[src/rtl/sub_serial_nbit_pkg.sv]
// Shared definitions for the bit-serial N-bit subtractor: FSM states and default width.
package sub_serial_nbit_pkg;
  localparam int BIT_DEFAULT = 4;

  typedef enum logic [1:0] {
    IDLE = 2'd0,
    RUN  = 2'd1,
    DONE = 2'd2
  } state_t;
endpackage

[src/rtl/sub_serial_nbit_fs.sv]
// 1-bit full subtractor: diff = a - b - bin, bout set when a < b + bin.
module fs (
  input  logic a,
  input  logic b,
  input  logic bin,
  output logic diff,
  output logic bout
);
  assign diff = a ^ b ^ bin;
  assign bout = (~a & b) | (~(a ^ b) & bin);
endmodule

[src/rtl/sub_serial_nbit.sv]
// Bit-serial subtractor: one bit per cycle LSB first, result published on entry to DONE.
module sub_serial_nbit
  import sub_serial_nbit_pkg::*;
#(
  parameter int BIT = BIT_DEFAULT
) (
  input  logic           clk_i,
  input  logic           rst_i,
  input  logic           start_i,
  input  logic [BIT-1:0] a_i,
  input  logic [BIT-1:0] b_i,
  input  logic           bin_i,
  output logic           busy_o,
  output logic           done_o,
  output logic [BIT-1:0] diff_o,
  output logic           bout_o
);
  localparam int CW = (BIT > 1) ? $clog2(BIT) : 1;
  localparam logic [CW-1:0] LAST = CW'(BIT - 1);

  state_t         state;
  logic [BIT-1:0] a_sh;
  logic [BIT-1:0] b_sh;
  logic [BIT-1:0] res;
  logic           br;
  logic [CW-1:0]  cnt;
  logic           d;
  logic           bo;

  fs u_fs (
    .a    (a_sh[0]),
    .b    (b_sh[0]),
    .bin  (br),
    .diff (d),
    .bout (bo)
  );

  always_ff @(posedge clk_i) begin
    if (rst_i) begin
      state  <= IDLE;
      a_sh   <= '0;
      b_sh   <= '0;
      res    <= '0;
      br     <= 1'b0;
      cnt    <= '0;
      busy_o <= 1'b0;
      done_o <= 1'b0;
      diff_o <= '0;
      bout_o <= 1'b0;
    end else begin
      done_o <= 1'b0;
      case (state)
        IDLE: begin
          if (start_i) begin
            a_sh   <= a_i;
            b_sh   <= b_i;
            br     <= bin_i;
            cnt    <= '0;
            res    <= '0;
            busy_o <= 1'b1;
            state  <= RUN;
          end
        end
        RUN: begin
          a_sh <= a_sh >> 1;
          b_sh <= b_sh >> 1;
          res  <= {d, res[BIT-1:1]};
          br   <= bo;
          if (cnt == LAST) begin
            // The last bit goes straight to the output so partial shifts never show.
            diff_o <= {d, res[BIT-1:1]};
            bout_o <= bo;
            busy_o <= 1'b0;
            state  <= DONE;
          end else begin
            cnt <= cnt + 1'b1;
          end
        end
        DONE: begin
          done_o <= 1'b1;
          state  <= IDLE;
        end
        default: begin
          busy_o <= 1'b0;
          state  <= IDLE;
        end
      endcase
    end
  end
endmodule
[config.mk]
export PLATFORM = asap7
export DESIGN_NAME = sub_serial_nbit
export DESIGN_NICKNAME = d
export VERILOG_FILES = /design/src/rtl/sub_serial_nbit_pkg.sv /design/src/rtl/sub_serial_nbit_fs.sv /design/src/rtl/sub_serial_nbit.sv
export SDC_FILE = /design/constraint.sdc
export NUM_CORES = 1
export LEC_CHECK = 0
export ABC_AREA = 1
export BUFFER_PORTS_ARGS = -buffer_cell BUFx4_ASAP7_75t_R
export CAP_MARGIN = 30
export CORE_ASPECT_RATIO = 1.2
export CORE_MARGIN = 1
export CORE_UTILIZATION = 40
export CORNER = BC
export CTS_BUF_LIST = BUFx4_ASAP7_75t_R BUFx8_ASAP7_75t_R
export DETAILED_ROUTE_END_ITERATION = 8
export SETUP_SLACK_MARGIN = 2.0
export SLEW_MARGIN = 25
export SYNTH_ARGS = -nofsm -noshare
export SYNTH_HDL_FRONTEND = slang
export SYNTH_SLANG_ARGS = --single-unit
export TNS_END_PERCENT = 20
[constraint.sdc]
# times in ps, capacitances in fF
create_clock -name clk_i -period 170 [get_ports clk_i]
set_clock_uncertainty 15 [all_clocks]
set_input_delay 25.5 -clock clk_i [delete_from_list [all_inputs] [get_ports clk_i]]
set_output_delay 25.5 -clock clk_i [all_outputs]
set_load 1 [all_outputs]
==> results of run 1 <==
-- synth_stat cells (all sizes together) --
master  instances
AOI22           2
INV            31
OA21            2
DFFHQN         23
FA              1
BUF             7
AOI211          7
OAI21           7
NOR2           20
AO21            8
AND3            2
NAND2           8
AND2            5
AOI21          13
-- metrics by stage --
step / hold WS, ps / area [µm²]
5_1_grt: 0.861 / 21.7
3_3_place_gp: 27.9 / 21.0
3_5_place_dp: 28.6 / 21.0
6_report: 0.675 / 21.7
2_1_floorplan: 15.2 / 17.8
4_1_cts: 0.618 / 21.7
-- tightest hold or removal path: stages --
cell and delay [ps]:
BUFx2 10, BUFx4 17, NAND2x1 9, AOI21x1 7
-- power groups by stage --
stage | Sequential [µW] | Combinational [µW] | Clock (µW)
3_5_place_dp | 233 | 96.4 | 0
4_1_cts | 225 | 99.1 | 112
3_3_place_gp | 233 | 95.3 | 0
5_1_grt | 225 | 103 | 117
2_1_floorplan | 232 | 80.1 | 0
6_report | 225 | 98.0 | 110
-- logic make-up (layout without fill, tap and decap cells) --
kind of cell | after synthesis | in the layout | share of synthesized area [%]
buf+inv | 38 | 64 | 12.6
simple gates | 35 | 35 | 21.6
flops | 23 | 23 | 37.8
compound gates | 39 | 39 | 26.9
fa+ha+maj | 1 | 1 | 1.15
-- layer usage --
layer  share of wire [%]  track usage (%)  up-vias
M7                     0                0        -
M6                     0                0        0
M5                   2.6             1.84        0
M4                   5.2             1.63        8
M3                    52             10.3       26
M2                    39             9.92      570
M1                     -                -      469
-- flip-flops by register name, indices dropped and copies added (netlist names) --
signal	cells
done_o	1
busy_o	1
res	3
cnt	2
diff_o	4
a_sh	4
state	2
bout_o	1
b_sh	4
br	1
-- layout make-up --
| cell class | count | area, µm² |
|---|---|---|
| inverter | 31 | 1.43 |
| clock buffer | 3 | 0.306 |
| clock inverter | 1 | 0.0583 |
| tap | 52 | 1.52 |
| fill | 232 | 20.8 |
| sequential | 23 | 6.71 |
| multi-input combinational | 75 | 8.82 |
| timing repair buffer | 29 | 2.84 |
-- repair_timing --
item	CTS	global route
hold buffers	5	0
setup endpoints to repair	0	0
hold endpoints to repair	8	0
-- how the worst max path moves through the flow --
stage | start | end | slack (ps) | depth (start not counted)
3_5_place_dp | br | res[3] | 9 | 4
5_1_grt | state[1] | a_sh[1] | 5 | 5
6_report | state[1] | a_sh[0] | 11 | 5
3_3_place_gp | b_sh[0] | res[3] | 12 | 4
4_1_cts | state[1] | a_sh[0] | 12 | 5
2_1_floorplan | state[0] | a_sh[0] | 14 | 5
==> metrics.log, run 1 <==
[metrics] count of input and output buffers: 18
[metrics] post-CTS repair timing setup buffer count: 0
[metrics] DRC marker count from the first detailed-route iteration: 9
[metrics] cells on worst reg2reg path: 5
[metrics] starting utilization of the core area: 41.8%
[metrics] netlist area before placement: 17.8 µm²
[metrics] portion of the post-synthesis area used by sequential elements: 37.8%
[metrics] cell-by-cell listing of the critical path: INVx2 > NOR2x1 > BUFx3 > AOI211x1 > NOR2x2
[metrics] critical register-to-register path startpoint: state[1]
[metrics] synthesized area per cell: 0.131 µm²
[metrics] number of nets in the finished design: 176
[metrics] fraction of final layout cells with drive strength greater than 1: 34.6%
[metrics] number of vias per cell: 5.01
[metrics] source of the worst hold timing path: a_i[3]
[metrics] capturing point of the worst reg2reg path: a_sh[0]
[metrics] number of maximum-capacitance violations: 0
[metrics] buffer levels on the longest clock path: 2
[metrics] core box area: 42.5 µm²
[metrics] Min-Delay Path Class: in -> reg
[metrics] Slew Limit Fails: 0
[metrics] Worst-path clk slew: 20 ps
[metrics] Switching Power: 130 µW
[metrics] antenna diode count: 0
[metrics] nature of the critical path startpoint: flip-flop
[metrics] biggest fanout along the worst timing path: 10
[metrics] Final Hold Viols: 0
[metrics] worst slew pin tran: 58.6 ps
[metrics] Crit Path Category: reg -> reg
[metrics] Routed wire per std cell: 1.25 µm
[metrics] Clk Tree Root Cell: BUFx4
[metrics] Placement Rows: 26
[metrics] count of buffer and inverter cells on the critical path: 2
[metrics] M3 wire length: 140 µm
[metrics] Largest delay share family, worst path: flip-flops
[metrics] router iterations before antenna repair: 2
[metrics] logic gate share of total power: 22.6%
[metrics] worst-case vdd ir drop: 0.00422 V
[metrics] sequential share of power: 51.9%
[metrics] cell area power density: 20,000 nW/µm²
[metrics] CTS Buf Count: 3
[metrics] endpoint with the worst hold slack: a_sh[3]
[metrics] FF+latch count, synth: 23
[metrics] commonest non-fill, non-tap cell in the layout: INVx1
[metrics] Clock H-tree levels: 1
[metrics] antenna-violating nets left: 0
[metrics] die outline area: 75.1 µm²
[metrics] M4 routed WL: 14 µm
[metrics] cell types with the largest area share after synthesis: DFFHQNx1 38%, AOI21x1 8.5%, NOR2x2 8.2%
[metrics] Clock power frac: 25.5%
[metrics] routed via count: 1,073
[metrics] final RePlAce weighted congestion: 0.478
[metrics] Hold Crit Depth: 4
[metrics] Net Count, Synth: 149
[metrics] clock latency of the later-clocked register in the worst-skew pair: 40 ps
[metrics] cell with the largest stage delay on the worst path: DFFHQNx1
[metrics] share of total power consumed by net switching: 30.0%
[metrics] Design Power: 433 µW
[metrics] setup TNS: 0 ps
[metrics] most used cells in the layout excluding fill and tap cells: 28 x INVx1, 23 x DFFHQNx1, 21 x BUFx4
[metrics] synthesized instance count: 136
[metrics] dominant cell type by area after synthesis: DFFHQNx1
[metrics] total I/O pin count: 19
[metrics] crit end category: flip-flop
[metrics] register-to-register setup slack: 11 ps
[metrics] Finish-stage setup viols: 0
[metrics] post-cts resize count: 0
[metrics] final core utilization: 51.1%
[metrics] pin count of the biggest net entering global routing: 21
[metrics] detailed-route wire length: 268 µm
[metrics] Worst slew margin: 81.7%
[metrics] number of global-route vias before repair: 1,139
[metrics] floorplan die height: 9.30 µm
[metrics] crit-path max cell delay: 55 ps
[metrics] fin crit share: 93.2%
[metrics] share of the synthesized area in the top cell type: 37.8%
[metrics] placed cell count: 205
[metrics] DRC violations left: 0
[metrics] fmax: 6310 MHz
[metrics] pre-CTS setup slack: 8.87 ps
[metrics] clock tree from TritonCTS: built
[metrics] required time of the worst setup path: 187 ps
[metrics] die boundary width: 8.08 µm
[metrics] overall overflow remaining after global route: 0
[metrics] worst-case setup margin in the final layout: 11.5 ps
[metrics] total half-perimeter wirelength after legalization and detailed placement: 206 µm
[metrics] status: finished, final reports clean
[metrics] number of warning messages in the yosys log: 1
[metrics] leakage power figure: 0.0121 µW
[metrics] Synth-to-Final Area Change: 22.1%
[metrics] total clock sinks: 23
[metrics] post-synthesis cell type count: 23
[metrics] Internal: 303 µW
[metrics] setup repair after global routing missed its margin: no
[metrics] number of standard cells in the final layout excluding fillers: 214
[metrics] WL M2: 105 µm
[metrics] shortest period the worst path allows: 159 ps
[metrics] combined global-route utilization of all metal layers: 4.89%
[metrics] Data arrival, critical path: 175 ps
[metrics] first-pass GRT wire length: 479 µm
No activity file was read; power rests on OpenSTA's default activity.
==> run 2, diff against run 1 <==
==> constraint.sdc (replaced) <==
# times in ps, capacitances in fF
create_clock -name clk_i -period 150 [get_ports clk_i]
set_clock_uncertainty 15 [all_clocks]
set_input_delay 22.5 -clock clk_i [delete_from_list [all_inputs] [get_ports clk_i]]
set_output_delay 22.5 -clock clk_i [all_outputs]
set_load 1 [all_outputs]
==> run 2 against run 1 <==
The run now ends with negative setup slack unresolved; global-route usage about the same; sequential share of layout area decreased by 2.2 points; fmax up 4.5%; sequential cell count unchanged; die area stayed put.
==> metrics.log, run 2 (synthesis results as in run 1) <==
[metrics] Worst slew margin: 89.5%
[metrics] leakage power figure: 0.0143 µW
[metrics] biggest fanout along the worst timing path: 9
[metrics] Crit Path Category: reg -> reg
[metrics] Finish-stage setup viols: 3
[metrics] Worst-path clk slew: 18 ps
[metrics] status: finished, violations left
[metrics] antenna-violating nets left: 0
[metrics] worst-case vdd ir drop: 0.00523 V
[metrics] commonest non-fill, non-tap cell in the layout: INVx1
[metrics] worst slew pin tran: 33.7 ps
[metrics] routed via count: 1,117
[metrics] shortest period the worst path allows: 152 ps
[metrics] Hold Crit Depth: 5
[metrics] CTS Buf Count: 3
[metrics] starting utilization of the core area: 41.8%
[metrics] setup repair after global routing missed its margin: yes
[metrics] crit end category: flip-flop
[metrics] number of standard cells in the final layout excluding fillers: 227
[metrics] DRC violations left: 0
[metrics] fin crit share: 101%
[metrics] final core utilization: 55.1%
[metrics] final RePlAce weighted congestion: 0.478
[metrics] combined global-route utilization of all metal layers: 4.93%
[metrics] clock latency of the later-clocked register in the worst-skew pair: 39 ps
[metrics] Slew Limit Fails: 0
[metrics] Routed wire per std cell: 1.18 µm
[metrics] die outline area: 75.1 µm²
[metrics] DRC marker count from the first detailed-route iteration: 16
[metrics] biggest regs: a_sh (4), b_sh (4), diff_o (4)
[metrics] cell area power density: 22,000 nW/µm²
[metrics] die boundary width: 8.08 µm
[metrics] overall overflow remaining after global route: 0
[metrics] number of nets in the finished design: 189
[metrics] fmax: 6590 MHz
[metrics] Data arrival, critical path: 168 ps
[metrics] antenna diode count: 0
[metrics] Final Hold Viols: 0
[metrics] detailed-route wire length: 268 µm
[metrics] Placement Rows: 26
[metrics] worst-case setup margin in the final layout: -1.69 ps
[metrics] Fin Hold WS: 0.378 ps
[metrics] Clock H-tree levels: 1
[metrics] total half-perimeter wirelength after legalization and detailed placement: 207 µm
[metrics] required time of the worst setup path: 166 ps
[metrics] most used cells in the layout excluding fill and tap cells: 28 x INVx1, 22 x DFFHQNx1, 19 x BUFx4
[metrics] core box area: 42.5 µm²
[metrics] number of global-route vias before repair: 1,142
[metrics] nature of the critical path startpoint: flip-flop
[metrics] number of maximum-capacitance violations: 0
[metrics] first-pass GRT wire length: 477 µm
[metrics] Synth-to-Final Area Change: 31.8%
[metrics] pin count of the biggest net entering global routing: 13
[metrics] pre-CTS setup slack: -4.54 ps
[metrics] failing checks: negative setup slack
[metrics] count of input and output buffers: 18
[metrics] total I/O pin count: 19
[metrics] Clk Tree Root Cell: BUFx4
[metrics] total clock sinks: 23
[metrics] endpoint with the worst hold slack: br
[metrics] register-to-register setup slack: -2 ps
[metrics] clock tree from TritonCTS: built
[metrics] capturing point of the worst reg2reg path: br
[metrics] buffer levels on the longest clock path: 2
[metrics] floorplan die height: 9.30 µm
[metrics] placed cell count: 211
[metrics] Min-Delay Path Class: in -> reg
[metrics] cells on worst reg2reg path: 5
[metrics] source of the worst hold timing path: bin_i
[metrics] critical register-to-register path startpoint: state[0]
[metrics] fraction of final layout cells with drive strength greater than 1: 41.1%
[metrics] number of vias per cell: 4.92
[metrics] router iterations before antenna repair: 2
## run 2: cell type report
class	count	area [µm²]
Fill cell	237	19.1
Multi-Input combinational cell	75	9.10
Sequential cell	23	6.72
Timing Repair Buffer	42	4.23
Tap cell	52	1.52
Inverter	31	1.43
Clock buffer	4	0.408
## run 2: power by group
part / internal (µW) / switching, µW
sequential: 247 / 8.46
combinational: 58.0 / 67.9
clock: 64.0 / 70.5
## run 2: worst max path at each step
stage,cells past startpoint,from,endpoint,slack (ps)
after global placement,6,state[1],bout_o,-3
final,5,state[0],br,-2
after detailed placement,5,state[1],br,-5
after floorplan,5,state[0],a_sh[0],-5
after CTS,5,state[0],br,-0.4
after global routing,5,state[0],a_sh[0],-5
## run 2: what timing repair did
action,4_1_cts,5_1_grt
pin swaps,11,2
endpoints found under the setup margin,11,17
setup buffers,2,0
hold buffers,9,0
resized for setup,5,6
cloned,1,0
hold endpoints to repair,13,0
## run 2: through the flow
stage	setup TNS [ps]	total power, µW	area, µm²
5_1_grt	-23.5	530	23.4
2_1_floorplan	-30.3	354	17.8
3_5_place_dp	-37.4	383	21.7
6_report	-4.00	516	23.4
4_1_cts	-0.412	519	23.2
3_3_place_gp	-18.0	382	21.7
## run 2: routing by layer
| layer | wire, µm | vias up | part of all wire [%] | global-route usage, % |
|---|---|---|---|---|
| M1 | - | 495 | - | - |
| M2 | 109 | 589 | 41 | 10.2 |
| M3 | 138 | 22 | 51 | 10.2 |
| M4 | 11 | 11 | 4.1 | 1.52 |
| M5 | 9 | 0 | 3.4 | 1.95 |
| M6 | 0 | 0 | 0 | 0 |
| M7 | 0 | - | 0 | 0 |
## run 2: critical path: stages, from the launching register on
cell,delay [ps]
DFFHQNx2,56
INVx4,10
OAI21x1,11
BUFx6f,19
AO21x2,21
NOR2x2,7
==> run 3, diff against run 2 <==
--- a/config.mk
+++ b/config.mk
@@ -13,6 +13,7 @@
 export CORE_UTILIZATION = 40
 export CORNER = BC
 export CTS_BUF_LIST = BUFx4_ASAP7_75t_R BUFx8_ASAP7_75t_R
+export CTS_CLUSTER_DIAMETER = 10
 export DETAILED_ROUTE_END_ITERATION = 8
 export SETUP_SLACK_MARGIN = 2.0
 export SLEW_MARGIN = 25
==> constraint.sdc (replaced) <==
# times in ps, capacitances in fF
create_clock -name clk_i -period 150 [get_ports clk_i]
set_clock_uncertainty 15 [all_clocks]
set_input_delay 0 -clock clk_i [delete_from_list [all_inputs] [get_ports clk_i]]
set_output_delay 0 -clock clk_i [all_outputs]
set_load 1 [all_outputs]
==> run 3 against run 2 <==
The run ends with negative hold slack unresolved; non-clock buffer count increased by 27; first-iteration DRC count decreased by 13%; sequential power about the same; die area did not move; sequential cell count unchanged; combinational power up 11%; clock power fell by 7%; critical path type unchanged; largest power group unchanged; highest routed layer unchanged.
==> metrics.log, run 3 (synthesis results as in run 1) <==
[metrics] Worst slew margin: 89.1%
[metrics] CTS Buf Count: 3
[metrics] DRC marker count from the first detailed-route iteration: 14
[metrics] Min-Delay Path Class: in -> reg
[metrics] fraction of final layout cells with drive strength greater than 1: 49.0%
[metrics] Slew Limit Fails: 0
[metrics] pin count of the biggest net entering global routing: 18
[metrics] biggest fanout along the worst timing path: 9
[metrics] Switching Power: 155 µW
[metrics] combined global-route utilization of all metal layers: 5.33%
[metrics] Clock H-tree levels: 1
[metrics] Data arrival, critical path: 166 ps
[metrics] die outline area: 75.1 µm²
[metrics] sequential share of power: 48.9%
[metrics] Final Hold Viols: 2
[metrics] Fin Hold WS: -0.0684 ps
[metrics] crit end category: flip-flop
[metrics] Worst-path clk slew: 20 ps
[metrics] total clock sinks: 23
[metrics] number of global-route vias before repair: 1,269
[metrics] overall overflow remaining after global route: 0
[metrics] number of standard cells in the final layout excluding fillers: 254
[metrics] most used cells in the layout excluding fill and tap cells: 34 x BUFx2, 28 x INVx1, 21 x DFFHQNx1, 21 x BUFx4, 13 x AOI21x1
[metrics] worst slew pin tran: 34.9 ps
[metrics] routed via count: 1,264
[metrics] commonest non-fill, non-tap cell in the layout: BUFx2
[metrics] Internal: 365 µW
[metrics] floorplan die height: 9.30 µm
[metrics] required time of the worst setup path: 167 ps
[metrics] fin crit share: 99.1%
[metrics] die boundary width: 8.08 µm
[metrics] Filler Cell Count: 223
[metrics] Finish-stage setup viols: 0
[metrics] status: finished, violations left
[metrics] detailed-route wire length: 297 µm
[metrics] first-pass GRT wire length: 520 µm
[metrics] number of maximum-capacitance violations: 0
[metrics] total half-perimeter wirelength after legalization and detailed placement: 206 µm
[metrics] total I/O pin count: 19
[metrics] shortest period the worst path allows: 149 ps
[metrics] antenna diode count: 0
[metrics] core box area: 42.5 µm²
[metrics] logic gate share of total power: 26.9%
[metrics] Clk Tree Root Cell: BUFx4
[metrics] clock tree from TritonCTS: built
[metrics] Synth-to-Final Area Change: 41.0%
[metrics] setup repair after global routing missed its margin: yes
[metrics] starting utilization of the core area: 41.8%
[metrics] fmax: 6720 MHz
[metrics] clock latency of the later-clocked register in the worst-skew pair: 39 ps
[metrics] buffer levels on the longest clock path: 2
[metrics] worst-case vdd ir drop: 0.00404 V
[metrics] placed cell count: 211
[metrics] cell area power density: 20,800 nW/µm²
[metrics] failing checks: negative hold slack
[metrics] number of vias per cell: 4.98
[metrics] leakage power figure: 0.0152 µW
[metrics] antenna-violating nets left: 0
[metrics] DRC violations left: 0
[metrics] biggest regs: a_sh (4), b_sh (4), diff_o (4)
[metrics] Routed wire per std cell: 1.17 µm
[metrics] number of nets in the finished design: 216
[metrics] Clock power frac: 24.2%
[metrics] router iterations before antenna repair: 2
[metrics] Placement Rows: 26
[metrics] final RePlAce weighted congestion: 0.477
[metrics] count of input and output buffers: 18
[metrics] setup TNS: 0 ps
[metrics] share of total power consumed by net switching: 29.8%
[metrics] nature of the critical path startpoint: flip-flop
[metrics] Crit Path Category: reg -> reg
==> run 3: cell types whose count changed in the layout (fill, tap and decap cells not counted), sizes merged <==
cell / previous run / this run
INV: 31 / 32
BUF: 46 / 72
==> run 3: layout make-up <==
cell class | instances | area (µm²) | share of cell area, %
multi-input combinational | 75 | 8.89 | 35.5
sequential | 23 | 6.74 | 26.9
timing repair buffer | 69 | 6.09 | 24.3
tap | 52 | 1.52 | 6.06
inverter | 31 | 1.43 | 5.71
clock buffer | 3 | 0.306 | 1.22
clock inverter | 1 | 0.0583 | 0.233
==> run 3: worst max-delay path, stage by stage, from the launching register on <==
cell	delay, ps
DFFHQNx2	48
BUFx3	17
OAI21x1	12
BUFx6f	19
AO21x2	21
NOR2x2	7
==> run 3: final timing paths <==
| check | startpoint | cells after the start | to | slack (ps) |
|---|---|---|---|---|
| max | state[1] | 5 | b_sh[0] | 1 |
| min | start_i | 6 | res[2] | -0.07 |
| max reg2reg | state[1] | 5 | b_sh[0] | 1 |
| min reg2reg | busy_o | 3 | busy_o | 29 |
==> run 3: repair_timing <==
action                                  in CTS  in global routing
hold endpoints to repair                    23                 16
setup buffers                                3                  1
pin swaps                                    1                 13
endpoints found under the setup margin      17                 13
gates resized for setup                      4                  2
hold buffers                                29                  5
gates cloned                                 1                  0
==> run 3: layer usage <==
metal	wire, µm	vias up	global-route usage [%]
M3	157	31	12.2
M6	0	0	0
M4	12	10	1.68
M1	-	549	-
M5	8	0	1.55
M2	118	674	10.1
M7	0	-	0
==> run 3: per-stage QoR <==
step	hold WS, ps	util [%]	setup WS, ps	instance area, µm²	total power [µW]
after floorplan	-10.3	-	-4.59	17.8	354
after global placement	7.93	50.9	-2.48	21.6	381
after detailed placement	8.15	50.9	-4.33	21.6	383
after CTS	-28.0	57.7	0.727	24.5	519
after global routing	0.507	59.0	-2.66	25.0	534
final	-0.0684	59.0	1.29	25.0	520
==> run 3: power groups by stage <==
| stage | Clock, µW | Combinational, µW | Sequential (µW) |
|---|---|---|---|
| final | 126 | 140 | 254 |
| after global routing | 133 | 146 | 255 |
| after CTS | 127 | 137 | 254 |
| after detailed placement | 0 | 120 | 263 |
| after global placement | 0 | 119 | 263 |
| after floorplan | 0 | 90.9 | 263 |
